This design was run with modified .lib files in place of the original ASAP7 PDK's. Gate delays, capacitances and power were changed (see the excerpt below), so these are not the results of the original ASAP7. The PDK's .lef, .gds and wire RC files are unchanged.

**src/rtl/pipe_scaler.sv**
```systemverilog
// -----------------------------------------------------------------------------
// pipe_scaler
//
// Multi-channel scaling pipeline with valid/ready flow control on both sides.
// Each accepted beat carries NCH data words plus one unsigned coefficient.
// Words that are all-zeros or all-ones are marker words and pass through
// untouched. Every other word is multiplied by the coefficient. The result
// travels through a DEPTH-stage elastic pipeline that absorbs backpressure
// without dropping or duplicating beats.
//
// Optional feature macro: PIPE_SCALER_SAT_EN
//   defined     : products above 2^DW-1 clamp to all-ones and raise o_sat
//   not defined : products wrap to their low DW bits; o_sat is tied to 0 and
//                 no overflow compare logic exists
//
// Parameters
//   NCH    number of channels (>=1)
//   DW     data word width per channel (>=2)
//   CW     coefficient width (>=1)
//   DEPTH  pipeline stages = latency and capacity in beats (>=1)
//
// Ports
//   clk      in   clock, all logic on the rising edge
//   rst      in   synchronous active-high reset
//   i_valid  in   upstream beat valid
//   o_ready  out  block can accept a beat this cycle
//   i_cf     in   coefficient [CW], sampled with the beat
//   i_data   in   channel words [NCH*DW], channel c at [c*DW +: DW]
//   o_valid  out  output beat valid
//   i_ready  in   downstream accepts the output beat
//   o_data   out  scaled words [NCH*DW], same packing as i_data
//   o_sat    out  per-channel saturation flags [NCH], aligned with o_data
// -----------------------------------------------------------------------------
module pipe_scaler #(
   parameter int NCH   = 2,
   parameter int DW    = 16,
   parameter int CW    = 2,
   parameter int DEPTH = 2
) (
   input  logic                clk,
   input  logic                rst,
   input  logic                i_valid,
   output logic                o_ready,
   input  logic [CW-1:0]       i_cf,
   input  logic [NCH*DW-1:0]   i_data,
   output logic                o_valid,
   input  logic                i_ready,
   output logic [NCH*DW-1:0]   o_data,
   output logic [NCH-1:0]      o_sat
);

   // ---------------------------------------------------------------------------
   // Per-channel scaling, evaluated combinationally on the incoming beat
   // ---------------------------------------------------------------------------
   logic [NCH*DW-1:0] scaled;
`ifdef PIPE_SCALER_SAT_EN
   logic [NCH-1:0]    scaled_sat;
`endif

   for (genvar c = 0; c < NCH; c++) begin : g_ch
      logic [DW-1:0] word;
      logic          marker;

      assign word   = i_data[c*DW +: DW];
      assign marker = (word == '0) || (word == '1);

`ifdef PIPE_SCALER_SAT_EN
      // Full-width product; any bit above the word width means overflow.
      logic [DW+CW-1:0] prod;
      logic             ovf;

      assign prod = {{CW{1'b0}}, word} * {{DW{1'b0}}, i_cf};
      assign ovf  = |prod[DW+CW-1:DW];

      assign scaled[c*DW +: DW] = marker ? word :
                                  ovf    ? {DW{1'b1}} : prod[DW-1:0];
      assign scaled_sat[c]      = !marker && ovf;
`else
      // Only the low DW bits survive, so the product is formed at DW width.
      logic [DW-1:0] prod_lo;

      assign prod_lo            = word * DW'(i_cf);
      assign scaled[c*DW +: DW] = marker ? word : prod_lo;
`endif
   end

   // ---------------------------------------------------------------------------
   // Elastic pipeline
   //
   // Stage k may load whenever some stage at or after k has room, or the
   // output is being taken. Evaluating that directly from the valid bits keeps
   // the ready path a flat AND/OR instead of a ripple through the stages.
   // ---------------------------------------------------------------------------
   logic [DEPTH-1:0]  st_valid;
   logic [NCH*DW-1:0] st_data [DEPTH];
`ifdef PIPE_SCALER_SAT_EN
   logic [NCH-1:0]    st_sat  [DEPTH];
`endif

   logic              adv       [DEPTH];
   logic              src_valid [DEPTH];
   logic [NCH*DW-1:0] src_data  [DEPTH];
`ifdef PIPE_SCALER_SAT_EN
   logic [NCH-1:0]    src_sat   [DEPTH];
`endif

   for (genvar k = 0; k < DEPTH; k++) begin : g_stage
      assign adv[k] = i_ready || !(&st_valid[DEPTH-1:k]);

      if (k == 0) begin : g_head
         assign src_valid[k] = i_valid;
         assign src_data[k]  = scaled;
`ifdef PIPE_SCALER_SAT_EN
         assign src_sat[k]   = scaled_sat;
`endif
      end else begin : g_body
         assign src_valid[k] = st_valid[k-1];
         assign src_data[k]  = st_data[k-1];
`ifdef PIPE_SCALER_SAT_EN
         assign src_sat[k]   = st_sat[k-1];
`endif
      end
   end

   always_ff @(posedge clk) begin
      if (rst) begin
         st_valid <= '0;
         for (int k = 0; k < DEPTH; k++) begin
            st_data[k] <= '0;
`ifdef PIPE_SCALER_SAT_EN
            st_sat[k]  <= '0;
`endif
         end
      end else begin
         for (int k = 0; k < DEPTH; k++) begin
            if (adv[k]) begin
               st_valid[k] <= src_valid[k];
               // Payload only moves with a real beat, so bubbles leave the
               // last held value in place rather than toggling the datapath.
               if (src_valid[k]) begin
                  st_data[k] <= src_data[k];
`ifdef PIPE_SCALER_SAT_EN
                  st_sat[k]  <= src_sat[k];
`endif
               end
            end
         end
      end
   end

   // ---------------------------------------------------------------------------
   // Outputs
   // ---------------------------------------------------------------------------
   assign o_ready = adv[0];
   assign o_valid = st_valid[DEPTH-1];
   assign o_data  = st_data[DEPTH-1];
`ifdef PIPE_SCALER_SAT_EN
   assign o_sat   = st_sat[DEPTH-1];
`else
   assign o_sat   = '0;
`endif

endmodule
```
**config.mk**
```make
export PLATFORM = asap7
export DESIGN_NAME = pipe_scaler
export DESIGN_NICKNAME = d
export VERILOG_FILES = /design/src/rtl/pipe_scaler.sv
export SDC_FILE = /design/constraint.sdc
export NUM_CORES = 1
export LEC_CHECK = 0
export ABC_CLOCK_PERIOD_IN_PS = 360
export BUFFER_PORTS_ARGS = -buffer_cell BUFx2_ASAP7_75t_R
export CAP_MARGIN = 0
export CORE_MARGIN = 0.75
export CORE_UTILIZATION = 45
export CORNER = TC
export CTS_CLUSTER_DIAMETER = 40
export DETAILED_ROUTE_END_ITERATION = 8
export GPL_ROUTABILITY_DRIVEN = 0
export MAX_ROUTING_LAYER = M5
export PLACE_DENSITY = 0.7
export SYNTH_ARGS = -nofsm -noshare
export SYNTH_HDL_FRONTEND = slang
export SYNTH_SLANG_ARGS = --single-unit
export TC_NLDM_LIB_FILES = /design/modified/asap7sc7p5t_AO_RVT_TT_nldm_211120.lib /design/modified/asap7sc7p5t_INVBUF_RVT_TT_nldm_220122.lib /design/modified/asap7sc7p5t_OA_RVT_TT_nldm_211120.lib /design/modified/asap7sc7p5t_SIMPLE_RVT_TT_nldm_211120.lib /design/modified/asap7sc7p5t_SEQ_RVT_TT_nldm_220123.lib
```
**constraint.sdc**
```tcl
# times in ps, capacitances in fF
create_clock -name clk -period 360 [get_ports clk]
set_clock_uncertainty 10 [all_clocks]
set_input_delay 0 -clock clk [delete_from_list [all_inputs] [get_ports clk]]
set_output_delay 0 -clock clk [all_outputs]
set_load 5 [all_outputs]
```
**asap7_excerpts/config.mk**
```make
# Excerpt of asap7/config.mk
# A value set with ?= is a default, which the design's own settings replace.
export DONT_USE_CELLS          = *x1p*_ASAP7* *xp*_ASAP7*
export DONT_USE_CELLS          += SDF* ICG*
export IO_PLACER_H             ?= M4
export IO_PLACER_V             ?= M5
export MIN_ROUTING_LAYER       ?= M2
export MIN_CLK_ROUTING_LAYER   ?= M4
export MAX_ROUTING_LAYER       ?= M7
```
**asap7_excerpts/tech.lef**
```lef
# Excerpt of asap7/lef/asap7_tech_1x_201209.lef
LAYER M2
  TYPE ROUTING ;
  DIRECTION HORIZONTAL ;
  WIDTH 0.018 ;
  PITCH 0.045 0.036 ;
END M2
LAYER M3
  TYPE ROUTING ;
  DIRECTION VERTICAL ;
  PITCH 0.036 ;
  WIDTH 0.018 ;
END M3
LAYER M4
  TYPE ROUTING ;
  DIRECTION HORIZONTAL ;
  PITCH 0.048 ;
  WIDTH 0.024 ;
END M4
LAYER M5
  TYPE ROUTING ;
  DIRECTION VERTICAL ;
  PITCH 0.048 ;
  WIDTH 0.024 ;
END M5
LAYER M6
  TYPE ROUTING ;
  DIRECTION HORIZONTAL ;
  PITCH 0.064 ;
  WIDTH 0.032 ;
END M6
LAYER M7
  TYPE ROUTING ;
  DIRECTION VERTICAL ;
  PITCH 0.064 ;
  WIDTH 0.032 ;
  TYPE ROUTING ;
  DIRECTION VERTICAL ;
END M7
# Excerpt of asap7/lef/asap7sc7p5t_28_R_1x_220121a.lef
SITE asap7sc7p5t
  CLASS CORE ;
  SIZE 0.054 BY 0.270 ;
END asap7sc7p5t
```
**asap7_excerpts/setRC.tcl**
```tcl
# Excerpt of asap7/setRC.tcl
# kohm/um and fF/um, for estimates until the routed wires are extracted.
set_layer_rc -layer M2 -resistance 4.62311E-02 -capacitance 1.84542E-01
set_layer_rc -layer M3 -resistance 3.63251E-02 -capacitance 1.53955E-01
set_layer_rc -layer M4 -resistance 2.03083E-02 -capacitance 1.89434E-01
set_layer_rc -layer M5 -resistance 1.93005E-02 -capacitance 1.71593E-01
set_layer_rc -layer M6 -resistance 1.18619E-02 -capacitance 1.76146E-01
set_layer_rc -layer M7 -resistance 1.25311E-02 -capacitance 1.47030E-01
set_wire_rc -signal -resistance 3.23151E-02 -capacitance 1.73323E-01
set_wire_rc -clock -resistance 5.13971E-02 -capacitance 1.44549E-01
```
**asap7_excerpts/modified/cells.lib**
```liberty
/* Modified .lib (not the original ASAP7 values) */
/* An excerpt, not the whole library; the values are the modified ones that the flow read. Cells:
   for some kinds of gate, the type with the most total area after synthesis (run 1). Some cells of
   the worst setup path after layout (run 1) are included. Some of that path's arcs have their delay
   table, with only the index points near the path's slews and loads. Of an arc's conditions, only
   those that set its delay on the path are kept. Further tables are examples, with their first few
   index points only. Units and nominal conditions, the same in each file, are given once. Other
   cells, attributes and tables are omitted. */
/* /design/modified/asap7sc7p5t_AO_RVT_TT_nldm_211120.lib (modified) */
library (asap7sc7p5t_AO_RVT_TT_nldm_211120) {
  delay_model : table_lookup;
  capacitive_load_unit (1,ff);
  leakage_power_unit : "1pW";
  time_unit : "1ps";
  voltage_unit : "1V";
  input_threshold_pct_fall : 50;
  input_threshold_pct_rise : 50;
  nom_voltage : 0.7;
  output_threshold_pct_fall : 50;
  output_threshold_pct_rise : 50;
  slew_lower_threshold_pct_fall : 10;
  slew_lower_threshold_pct_rise : 10;
  slew_upper_threshold_pct_fall : 90;
  slew_upper_threshold_pct_rise : 90;
  lu_table_template (delay_template_7x7_x1) {
    variable_1 : input_net_transition;
    variable_2 : total_output_net_capacitance;
  }
  cell (AO21x1_ASAP7_75t_R) {
    area : 0.08748;
    leakage_power () {
      value : 72.7998;
    }
    pin (Y) {
      direction : output;
      function : "(A1 * A2) + (B)";
      max_capacitance : 46.08;
      timing () {
        related_pin : "B";
        timing_sense : positive_unate;
        timing_type : combinational;
        when : "(!A1 * A2)";
        cell_rise (delay_template_7x7_x1) {
          index_1 ("10, 20, 40");
          index_2 ("0.72, 1.44");
          values ( \
            "21.255, 25.4893", \
            "25.3217, 29.5688", \
            "31.0026, 35.3171" \
          );
        }
      }
    }
    pin (A1) {
      direction : input;
      capacitance : 0.622748;
    }
    pin (A2) {
      direction : input;
      capacitance : 0.638422;
    }
    pin (B) {
      direction : input;
      capacitance : 0.639225;
    }
  }
}
/* /design/modified/asap7sc7p5t_INVBUF_RVT_TT_nldm_220122.lib (modified) */
library (asap7sc7p5t_INVBUF_RVT_TT_nldm_211120) {
  lu_table_template (delay_template_7x7_x1) {
    variable_1 : input_net_transition;
    variable_2 : total_output_net_capacitance;
  }
  cell (BUFx2_ASAP7_75t_R) {
    area : 0.0729;
    leakage_power () {
      value : 90.0412;
    }
    pin (Y) {
      direction : output;
      function : "A";
      max_capacitance : 92.16;
      timing () {
        related_pin : "A";
        timing_sense : positive_unate;
        timing_type : combinational;
        cell_rise (delay_template_7x7_x1) {
          index_1 ("5, 10");
          index_2 ("1.44, 2.88, 5.76");
          values ( \
            "22.6236, 27.053, 35.0348", \
            "24.9984, 29.3348, 37.4628" \
          );
        }
      }
    }
    pin (A) {
      direction : input;
      capacitance : 0.486194;
    }
  }
  cell (INVx1_ASAP7_75t_R) {
    area : 0.04374;
    leakage_power () {
      value : 37.8575;
    }
    pin (Y) {
      direction : output;
      function : "!A";
      max_capacitance : 46.08;
      timing () {
        related_pin : "A";
        timing_sense : negative_unate;
        timing_type : combinational;
        cell_rise (delay_template_7x7_x1) {
          index_1 ("5, 10");
          index_2 ("0.72, 1.44, 2.88");
          values ( \
            "5.94015, 8.46348, 13.3949", \
            "7.48145, 9.98967, 14.8891" \
          );
        }
      }
    }
    pin (A) {
      direction : input;
      capacitance : 0.626127;
    }
  }
}
/* /design/modified/asap7sc7p5t_OA_RVT_TT_nldm_211120.lib (modified) */
library (asap7sc7p5t_OA_RVT_TT_nldm_211120) {
  lu_table_template (delay_template_7x7_x1) {
    variable_1 : input_net_transition;
    variable_2 : total_output_net_capacitance;
  }
  cell (OAI21x1_ASAP7_75t_R) {
    area : 0.11664;
    pin (Y) {
      direction : output;
      function : "(!A1 * !A2) + (!B)";
      max_capacitance : 46.08;
      timing () {
        related_pin : "B";
        timing_sense : negative_unate;
        timing_type : combinational;
        when : "(!A1 * A2)";
        cell_fall (delay_template_7x7_x1) {
          index_1 ("80, 160");
          index_2 ("1.44, 2.88, 5.76, 11.52");
          values ( \
            "22.2994, 29.0245, 39.762, 56.415", \
            "29.0174, 37.9383, 52.4293, 74.9792" \
          );
        }
      }
    }
    pin (A1) {
      direction : input;
      capacitance : 0.912168;
    }
    pin (A2) {
      direction : input;
      capacitance : 0.781048;
    }
    pin (B) {
      direction : input;
      capacitance : 1.02557;
    }
  }
  cell (OAI22x1_ASAP7_75t_R) {
    area : 0.1458;
    leakage_power () {
      value : 140.755;
    }
    pin (Y) {
      direction : output;
      function : "(!A1 * !A2) + (!B1 * !B2)";
      max_capacitance : 46.08;
    }
    pin (A1) {
      direction : input;
      capacitance : 0.877621;
    }
    pin (A2) {
      direction : input;
      capacitance : 0.990724;
    }
    pin (B1) {
      direction : input;
      capacitance : 0.802573;
    }
    pin (B2) {
      direction : input;
      capacitance : 0.919868;
    }
  }
}
/* /design/modified/asap7sc7p5t_SIMPLE_RVT_TT_nldm_211120.lib (modified) */
library (asap7sc7p5t_SIMPLE_RVT_TT_nldm_211120) {
  lu_table_template (delay_template_7x7_x1) {
    variable_1 : input_net_transition;
    variable_2 : total_output_net_capacitance;
  }
  power_lut_template (power_template_7x7_x1) {
    variable_1 : input_transition_time;
    variable_2 : total_output_net_capacitance;
  }
  cell (AND2x2_ASAP7_75t_R) {
    area : 0.08748;
    leakage_power () {
      value : 118.331;
    }
    pin (Y) {
      direction : output;
      function : "(A * B)";
      max_capacitance : 92.16;
      internal_power () {
        related_pin : "B";
        rise_power (power_template_7x7_x1) {
          index_1 ("5, 10");
          index_2 ("1.44, 2.88, 5.76");
          values ( \
            "0.168093, 0.175703, 0.183495", \
            "0.164846, 0.172373, 0.180344" \
          );
        }
      }
    }
    pin (A) {
      direction : input;
      capacitance : 0.41566;
    }
    pin (B) {
      direction : input;
      capacitance : 0.452637;
    }
  }
  cell (AND3x1_ASAP7_75t_R) {
    area : 0.08748;
    pin (Y) {
      direction : output;
      function : "(A * B * C)";
      max_capacitance : 46.08;
      timing () {
        related_pin : "C";
        timing_sense : positive_unate;
        timing_type : combinational;
        cell_rise (delay_template_7x7_x1) {
          index_1 ("10, 20");
          index_2 ("2.88, 5.76, 11.52");
          values ( \
            "45.8688, 61.5818, 91.997", \
            "48.1644, 63.869, 94.2769" \
          );
        }
      }
    }
    pin (A) {
      direction : input;
      capacitance : 0.507189;
    }
    pin (B) {
      direction : input;
      capacitance : 0.475593;
    }
    pin (C) {
      direction : input;
      capacitance : 0.474969;
    }
  }
  cell (NAND2x1_ASAP7_75t_R) {
    area : 0.08748;
    leakage_power () {
      value : 51.0919;
    }
    pin (Y) {
      direction : output;
      function : "(!A) + (!B)";
      max_capacitance : 46.08;
      timing () {
        related_pin : "A";
        timing_sense : negative_unate;
        timing_type : combinational;
        cell_rise (delay_template_7x7_x1) {
          index_1 ("5, 10");
          index_2 ("0.72, 1.44, 2.88");
          values ( \
            "14.2166, 18.2776, 26.1982", \
            "16.5667, 20.761, 28.6552" \
          );
        }
      }
    }
    pin (A) {
      direction : input;
      capacitance : 0.881263;
    }
    pin (B) {
      direction : input;
      capacitance : 0.881395;
    }
  }
  cell (NOR2x1_ASAP7_75t_R) {
    area : 0.08748;
    leakage_power () {
      value : 37.7489;
    }
    pin (Y) {
      direction : output;
      function : "(!A * !B)";
      max_capacitance : 46.08;
      timing () {
        related_pin : "A";
        timing_sense : negative_unate;
        timing_type : combinational;
        cell_rise (delay_template_7x7_x1) {
          index_1 ("5, 10");
          index_2 ("0.72, 1.44, 2.88");
          values ( \
            "8.07165, 10.5117, 15.3186", \
            "9.37932, 11.8386, 16.6705" \
          );
        }
      }
    }
    pin (A) {
      direction : input;
      capacitance : 1.05143;
    }
    pin (B) {
      direction : input;
      capacitance : 1.06804;
    }
  }
  cell (OR2x2_ASAP7_75t_R) {
    area : 0.08748;
    pin (Y) {
      direction : output;
      function : "(A) + (B)";
      max_capacitance : 92.16;
      timing () {
        related_pin : "A";
        timing_sense : positive_unate;
        timing_type : combinational;
        cell_fall (delay_template_7x7_x1) {
          index_1 ("40, 80");
          index_2 ("1.44, 2.88");
          values ( \
            "30.6402, 33.9565", \
            "37.1785, 40.6908" \
          );
        }
      }
    }
    pin (A) {
      direction : input;
      capacitance : 0.562456;
    }
    pin (B) {
      direction : input;
      capacitance : 0.578048;
    }
  }
  cell (OR3x1_ASAP7_75t_R) {
    area : 0.08748;
    leakage_power () {
      value : 47.4175;
    }
    pin (Y) {
      direction : output;
      function : "(A) + (B) + (C)";
      max_capacitance : 46.08;
    }
    pin (A) {
      direction : input;
      capacitance : 0.656575;
    }
    pin (B) {
      direction : input;
      capacitance : 0.613899;
    }
    pin (C) {
      direction : input;
      capacitance : 0.614216;
    }
  }
  cell (TIELOx1_ASAP7_75t_R) {
    area : 0.04374;
    leakage_power () {
      value : 0.72846;
    }
    pin (L) {
      direction : output;
      function : "0";
    }
  }
  cell (XNOR2x2_ASAP7_75t_R) {
    area : 0.16038;
    leakage_power () {
      value : 132.461;
    }
    pin (Y) {
      direction : output;
      function : "(A * B) + (!A * !B)";
      max_capacitance : 92.16;
      timing () {
        related_pin : "A";
        timing_sense : positive_unate;
        timing_type : combinational;
        when : "B";
        cell_rise (delay_template_7x7_x1) {
          index_1 ("5, 10");
          index_2 ("1.44, 2.88, 5.76");
          values ( \
            "21.8972, 25.5927, 31.939", \
            "23.0518, 26.7467, 33.0943" \
          );
        }
      }
      internal_power () {
        related_pin : "B";
        when : "!A";
        rise_power (power_template_7x7_x1) {
          index_1 ("5, 10, 20");
          index_2 ("1.44, 2.88");
          values ( \
            "0.533763, 0.542307", \
            "0.529448, 0.537637", \
            "0.523093, 0.531282" \
          );
        }
      }
    }
    pin (A) {
      direction : input;
      capacitance : 1.00183;
    }
    pin (B) {
      direction : input;
      capacitance : 0.968558;
    }
  }
}
/* /design/modified/asap7sc7p5t_SEQ_RVT_TT_nldm_220123.lib (modified) */
library (asap7sc7p5t_SEQ_RVT_TT_nldm_220123) {
  lu_table_template (delay_template_7x7) {
    variable_1 : input_net_transition;
    variable_2 : total_output_net_capacitance;
  }
  power_lut_template (passive_power_template_7x1) {
    variable_1 : input_transition_time;
  }
  cell (DFFHQNx1_ASAP7_75t_R) {
    area : 0.2916;
    leakage_power () {
      value : 158.519;
    }
    pin (QN) {
      direction : output;
      function : "IQN";
      max_capacitance : 46.08;
      timing () {
        related_pin : "CLK";
        timing_sense : non_unate;
        timing_type : rising_edge;
        cell_rise (delay_template_7x7) {
          index_1 ("20, 40, 80");
          index_2 ("0.72, 1.44, 2.88");
          values ( \
            "63.7996, 69.8018, 79.5645", \
            "70.4426, 76.4475, 86.2172", \
            "79.6024, 85.5839, 95.3597" \
          );
        }
      }
    }
    pin (CLK) {
      direction : input;
      capacitance : 0.417768;
      internal_power () {
        when : "(!D * !QN)";
        fall_power (passive_power_template_7x1) {
          index_1 ("5, 10");
          values ( \
            "0.923878, 0.918352" \
          );
        }
      }
    }
    pin (D) {
      direction : input;
      capacitance : 0.491763;
    }
    ff (IQN,IQNN) {
      clocked_on : "CLK";
      next_state : "!D";
    }
  }
}
```
(results with the modified .lib)
; The excerpt's cells in the synthesized netlist (run 1)
[synth_cell_usage]
columns = cell, count, area_um2
row1 = DFFHQNx1, 66, 19.246
row2 = AND2x2, 61, 5.336
row3 = XNOR2x2, 33, 5.293
row4 = OAI22x1, 36, 5.249
row5 = AO21x1, 52, 4.549
row6 = OAI21x1, 31, 3.616
row7 = INVx1, 81, 3.543
row8 = NAND2x1, 39, 3.412
row9 = BUFx2, 45, 3.280
row10 = OR3x1, 30, 2.624
row11 = AND3x1, 23, 2.012
row12 = NOR2x1, 16, 1.400
row13 = OR2x2, 16, 1.400
row14 = TIELOx1, 1, 0.044
row15 = types not in the excerpt (25), 169, 20.689
row16 = all cells, 699, 81.692

; Slew, load and delay along the final worst setup path (run 1)
; Extracted parasitics: loads include the wires, and delays are computed at the effective capacitance, not at the whole load.
[layout_path_start]
path_kind = reg-to-reg
launch_clk_at_ps = 78.9
[layout_arcs]
columns = cell, pins, edge_in_out, wire_delay_in_ps, input_transition_ps, fanout, load_fF, arc_delay_ps
row1 = DFFHQNx1, CLK->QN, rise->rise, 0.0, 24.5, 3, 2.19, 76.3
row2 = OR3x1, B->Y, rise->rise, 0.1, 38.9, 2, 1.29, 23.9
row3 = AND3x1, C->Y, rise->rise, 0.1, 14.7, 7, 6.56, 65.9
row4 = OAI21x1, B->Y, rise->fall, 1.6, 86.9, 6, 5.48, 39.6
row5 = OR2x2, A->Y, fall->fall, 0.3, 48.8, 1, 1.15, 31.4
row6 = AOI211x1, C->Y, fall->rise, 0.1, 10.5, 1, 0.80, 19.2
row7 = AO21x1, B->Y, rise->rise, 0.1, 31.1, 1, 0.58, 27.7
row8 = AO221x1, C->Y, rise->rise, 0.0, 13.3, 1, 0.53, 27.1
[layout_path_end]
t_arrival_ps = 392.3
t_required_ps = 414.6
path_slack_ps = 22.3

(results with the modified .lib)
==> impl_metrics.py, run 1 <==
metrics = {
    "worst_setup_path": {
        "path_max_fanout": 7,
        "required_ps": 415,
        "cp_cell_sequence": "OR3x1 > AND3x1 > OAI21x1 > OR2x2 > AOI211x1 > AO21x1 > AO221x1",
        "slowest_delay_ps": 76,
        "cp_top_family": "simple AND/OR/NAND/NOR gates",
        "endpoint_kind": "register",
        "startpoint_type": "register",
        "slowest_stage": "DFFHQNx1",
        "worst_ep_arrival_time_ps": 392,
        "critPathBufInv": 0,
        "path_class": "reg2reg",
    },
    "route": {
        "drt-vias-per-instance": 7.21,
        "ant_nets": 0,
        "drtIter0Drc": 179,
        "drt-pass1-iter-count": 4,
        "routed_wl_um": 1680,
        "remaining_drc_errors": 0,
        "vias": 6348,
        "post_drt_wl_per_cell_um": 1.91,
    },
    "sta": {
        "finalSetupViolCount": 0,
        "rsz0062_at_grt": "false",
        "fmax_ghz": 2.96,
        "relSlewSlack_pct": 65.5,
        "slew_violations": 0,
        "tns_ps": 0,
        "finalHoldViolations": 0,
        "worstMarginPinSlew_ps": 110,
        "finalWorstSetupSlack_ps": 22.3,
        "finalCritPeriodShare_pct": 93.8,
        "period_minus_slack_ps": 338,
    },
    "cts": {
        "cts_buffers": 9,
        "clock_path_buffers": 2,
        "insertion_delay_ps": 80,
        "cts_resized": 0,
        "cts.sinks": 66,
        "cts_htree_levels": 3,
        "clockRootBuffer": "BUFx4",
        "cts_tree": "built",
        "clk_pin_slew_ps": 25,
    },
    "global_route": {
        "grt_pass1_wl_um": 2760,
        "grt_usage_pct": 11.8,
        "grt.overflow.total": 0,
        "grt_pass1_vias": 5752,
        "grt_max_degree": 23,
    },
    "run_status": {
        "status": "finished clean",
    },
    "logic_synthesis": {
        "synthCells": 699,
        "synth.ff_latch_count": 66,
        "postSynthAreaPerCell_um2": 0.117,
        "yosys_most_used_dff": "DFFHQNx1",
        "yosysWarnings": 1,
        "netlist_area_um2": 81.7,
        "async_flop_share_pct": 0,
        "seq_area_frac_synth_pct": 23.6,
        "yosys.cell_types.count": 39,
    },
    "power_and_ir_drop": {
        "powerDensity_nw_per_um2": 8050,
        "p_seq_share_pct": 51.8,
        "power_leakage_nw": 54.5,
        "cell_internal_pwr_mw": 0.572,
        "total_power_mw": 0.738,
        "sw_frac_of_total_pct": 22.6,
        "combPwrFrac_pct": 26.2,
        "peakVddDrop_mv": 2.53,
        "pwr-share-clk_pct": 22.0,
        "power_switching_mw": 0.167,
    },
    "floorplan": {
        "ios": 74,
        "fp.dieW_um": 15.0,
        "fp.dieH_um": 15.0,
        "core_um2": 178,
        "rows": 49,
        "start_util_pct": 45.9,
        "die-area_um2": 224,
    },
    "final_layout": {
        "utilization_pct": 51.6,
        "area.sequential_um2": 19.2,
        "finalNetCount": 817,
        "diodes": 0,
        "stdcell_count": 881,
        "drive_gt1_share_pct": 41.9,
        "multi_input_area_um2": 54.0,
        "layout_common_cells": "BUFx2, INVx1, DFFHQNx1",
        "nFillCells": 965,
        "final_common_cell": "BUFx2",
        "area_growth_syn_to_layout_pct": 12.3,
    },
    "placement": {
        "io_buffers": 71,
        "dpl_worst_slack_ps": 3.56,
        "dp.cells": 846,
        "dp_hpwl_um": 1370,
    },
    "hold_path": {
        "hp-class": "in2reg",
    },
    "job": {
        "maxCapViolations": 0,
    },
}
==> state kept, by name, indices dropped and copies added, names as in the netlist <==
signal	cells
st_valid	2
st_data	64
==> final timing paths <==
path | start | end | slack, ps | depth (start not counted)
min | i_data[5] | st_data[0][8] | 7 | 6
min reg2reg | st_data[0][27] | st_data[0][59] | 47 | 1
max reg2reg | st_valid[0] | st_data[0][28] | 22 | 7
max | st_valid[0] | st_data[0][28] | 22 | 7
==> power groups by stage <==
stage	Sequential, mW	Clock, mW	Combinational (mW)
after floorplan	0.396	0	0.160
after global placement	0.397	0	0.187
after detailed placement	0.397	0	0.189
after CTS	0.382	0.164	0.193
after global routing	0.383	0.171	0.201
final	0.382	0.163	0.194
==> through the flow <==
step,hold slack [ps],cell area (µm²)
5_1_grt,4.71,91.7
3_5_place_dp,23.8,88.6
6_report,6.72,91.7
2_1_floorplan,-3.91,81.8
4_1_cts,4.86,91.7
3_3_place_gp,22.2,88.6
==> kinds of logic after synthesis <==
| kind of cell | Yosys count | share of synthesized area [%] |
|---|---|---|
| XOR/XNOR | 37 | 7.26 |
| AND/OR/NAND/NOR | 228 | 26.1 |
| flip-flops | 66 | 23.6 |
| other | 1 | 0.0535 |
| AO/OA/AOI/OAI | 224 | 32.7 |
| buffers and inverters | 143 | 10.4 |
==> metal layers <==
| metal | vias to the layer above | routed length [µm] | track usage, % |
|---|---|---|---|
| M1 | 2597 | - | - |
| M2 | 3364 | 720 | 23.4 |
| M3 | 343 | 791 | 17.1 |
| M4 | 44 | 131 | 1.49 |
| M5 | 0 | 40 | 2.31 |
| M6 | 0 | 0 | - |
| M7 | - | 0 | - |
==> synth_stat cells (3+ instances only) <==
| cell type | count | area [µm²] |
|---|---|---|
| OR4x1 | 13 | 1.33 |
| OR3x1 | 30 | 2.62 |
| BUFx2 | 45 | 3.28 |
| BUFx6f | 3 | 0.437 |
| AND4x1 | 15 | 1.53 |
| OR2x2 | 16 | 1.40 |
| OAI22x1 | 36 | 5.25 |
| DFFHQNx1 | 66 | 19.2 |
| OA31x2 | 3 | 0.656 |
| AND2x2 | 61 | 5.34 |
| NOR3x1 | 6 | 0.962 |
| AOI22x1 | 8 | 1.17 |
| AND3x1 | 23 | 2.01 |
| BUFx3 | 13 | 1.14 |
| NAND2x1 | 39 | 3.41 |
| AND5x1 | 4 | 0.467 |
| OA211x2 | 32 | 3.73 |
| XNOR2x2 | 33 | 5.29 |
| OA21x2 | 23 | 2.35 |
| XOR2x2 | 4 | 0.642 |
| AO31x2 | 4 | 0.933 |
| OAI21x1 | 31 | 3.62 |
| INVx1 | 81 | 3.54 |
| AOI21x1 | 14 | 1.63 |
| AO21x1 | 52 | 4.55 |
| AO32x1 | 12 | 1.40 |
| NOR2x1 | 16 | 1.40 |
==> worst min-delay path: cells and delay by family <==
| family | cells | cell delay, ps |
|---|---|---|
| buf+inv | 2 | 53 |
| compound gates | 4 | 63 |
==> repair_timing <==
item,4_1_cts,5_1_grt
hold buffers,20,0
setup buffers,0,0
hold endpoints to repair,35,0
==> layout make-up <==
type	instances	area share (%)
Clock buffer	13	1.65
Clock inverter	2	0.143
Inverter	82	3.93
Multi-Input combinational cell	489	58.8
Sequential cell	66	21.0
Tap cell	98	3.12
Tie cell	2	0.0954
Timing Repair Buffer	129	11.2
(Power assumes the default switching activity.)
==> inputs of run 2 (changes only) <==
--- a/constraint.sdc
+++ b/constraint.sdc
@@ -4,3 +4,3 @@
 set_input_delay 0 -clock clk [delete_from_list [all_inputs] [get_ports clk]]
 set_output_delay 0 -clock clk [all_outputs]
-set_load 5 [all_outputs]
+set_load 1 [all_outputs]
(results with the modified .lib)
==> impl_metrics.py, run 2 (synthesized netlist as in run 1, its figures left out) <==
metrics = {
    "cts": {
        "cts_htree_levels": 3,
        "cts.sinks": 66,
        "clockRootBuffer": "BUFx4",
        "cts_buffers": 9,
        "cts_resized": 0,
        "clk_pin_slew_ps": 29,
        "postCtsSetupBuffers": 0,
        "insertion_delay_ps": 82,
        "hold_buffers": 19,
        "clock_path_buffers": 2,
        "cts_tree": "built",
    },
    "placement": {
        "io_buffers": 71,
        "dpl_worst_slack_ps": -4.54,
        "dp_hpwl_um": 1370,
        "placed_area_um2": 88.5,
    },
    "route": {
        "ant_nets": 0,
        "drt-vias-per-instance": 7.17,
        "routed_wl_um": 1690,
        "remaining_drc_errors": 0,
        "vias": 6314,
        "drtIter0Drc": 152,
        "drt-pass1-iter-count": 4,
        "post_drt_wl_per_cell_um": 1.91,
    },
    "worst_setup_path": {
        "cp_top_family": "simple AND/OR/NAND/NOR gates",
        "critPathBufInv": 1,
        "path_max_fanout": 7,
        "slowest_delay_ps": 78,
        "r2r_setup_slack_ps": 17,
        "reg2reg_to": "st_data[0][28]",
        "path_class": "reg2reg",
        "ff2ff_path_depth": 7,
        "cp_cell_sequence": "OR3x1 > AND3x1 > OAI21x1 > BUFx3 > NOR2x1 > AO21x1 > AO221x1",
        "endpoint_kind": "register",
        "worst_ep_arrival_time_ps": 399,
        "slowest_stage": "DFFHQNx1",
        "required_ps": 416,
        "timing.rr.start": "st_valid[0]",
        "startpoint_type": "register",
    },
    "global_route": {
        "grt_max_degree": 33,
        "grt.overflow.total": 0,
        "grt_usage_pct": 11.9,
        "grt_pass1_wl_um": 2790,
        "grt_pass1_vias": 5841,
    },
    "hold_path": {
        "hp-start": "i_data[3]",
        "hold_depth": 6,
        "hp-class": "in2reg",
        "hold_end": "st_data[0][5]",
    },
    "floorplan": {
        "ios": 74,
        "start_util_pct": 45.9,
        "fp.dieW_um": 15.0,
        "fp.dieH_um": 15.0,
        "rows": 49,
        "core_um2": 178,
        "die-area_um2": 224,
    },
    "final_layout": {
        "utilization_pct": 51.5,
        "area_growth_syn_to_layout_pct": 12.1,
        "top_register": "st_data",
        "drive_gt1_share_pct": 41.9,
        "design_area_um2": 91.6,
        "layout_common_cells": "BUFx2, INVx1, DFFHQNx1",
        "finalNetCount": 816,
        "diodes": 0,
        "nFillCells": 956,
        "reg_top3": "st_data: 64 flops, st_valid: 2 flops",
        "largest_reg_flops": 64,
        "final_common_cell": "BUFx2",
    },
    "power_and_ir_drop": {
        "p_seq_share_pct": 51.9,
        "total_power_mw": 0.736,
        "cell_internal_pwr_mw": 0.565,
        "power_leakage_nw": 54.5,
        "peakVddDrop_mv": 2.28,
        "combPwrFrac_pct": 25.5,
        "pwr-share-clk_pct": 22.6,
        "powerDensity_nw_per_um2": 8040,
        "power_switching_mw": 0.171,
        "sw_frac_of_total_pct": 23.2,
    },
    "run_status": {
        "status": "finished clean",
    },
    "sta": {
        "slew_violations": 0,
        "finalCritPeriodShare_pct": 95.2,
        "relSlewSlack_pct": 59.8,
        "rsz0062_at_grt": "false",
        "fmax_ghz": 2.92,
        "finalHoldViolations": 0,
        "finalWorstSetupSlack_ps": 17.2,
        "worstMarginPinSlew_ps": 129,
        "finalSetupViolCount": 0,
        "period_minus_slack_ps": 343,
    },
    "job": {
        "maxCapViolations": 0,
    },
}
[run 2: cell count changes in the layout (fill, tap and decap cells not counted), sizes merged]
| cell | delta |
|---|---|
| INV | +3 |
| BUF | -3 |
[run 2: through the flow]
stage	TNS, ps	instances	hold slack, ps
floorplan	0	700	-3.91
global placement	-0.125	846	21.9
detailed placement	-4.54	846	27.1
CTS	0	881	1.73
global route	0	881	2.04
finish	0	881	3.26
[run 2: worst max path at each step]
stage                 from              to  slack (ps)  cells past startpoint
3_5_place_dp       i_cf[0]  st_data[0][11]          -5                      9
2_1_floorplan  st_valid[0]  st_data[0][13]           2                      9
3_3_place_gp       i_cf[0]  st_data[0][11]        -0.1                      9
4_1_cts        st_valid[0]  st_data[0][28]          17                      7
6_report       st_valid[0]  st_data[0][28]          17                      7
5_1_grt        st_valid[0]  st_data[0][28]           3                      7
[run 2: worst min-delay path: cells and delay by family]
family	cells	cell delay [ps]
AOI/OAI and AO/OA	4	64
xor gates and xnor gates	1	23
buffers and inverters	1	29
[run 2: final cells by class]
cell class	count	area [µm²]	share of cell area, %
tie cells	2	0.0875	0.0955
multi-input cells	489	54.0	58.9
repair buffers	128	10.1	11.0
inverters	82	3.60	3.93
clock inverters	5	0.394	0.430
flip-flops and latches	66	19.2	21.0
clock buffers	11	1.31	1.43
well taps	98	2.86	3.12
[run 2: metal layers]
| layer | GRT usage, % | wire (µm) | share of wire (%) | vias to the layer above |
|---|---|---|---|---|
| M3 | 17.4 | 793 | 47 | 337 |
| M6 | - | 0 | 0 | 0 |
| M5 | 2.10 | 38 | 2.3 | 0 |
| M2 | 23.3 | 720 | 43 | 3331 |
| M4 | 1.79 | 134 | 7.9 | 50 |
| M1 | - | - | - | 2596 |
| M7 | - | 0 | 0 | - |
[run 2: power groups by stage]
stage / clock [mW] / combinational, mW / sequential (mW)
2_1_floorplan: 0 / 0.154 / 0.396
3_3_place_gp: 0 / 0.181 / 0.397
3_5_place_dp: 0 / 0.183 / 0.397
4_1_cts: 0.169 / 0.187 / 0.382
5_1_grt: 0.176 / 0.195 / 0.383
6_report: 0.167 / 0.187 / 0.382
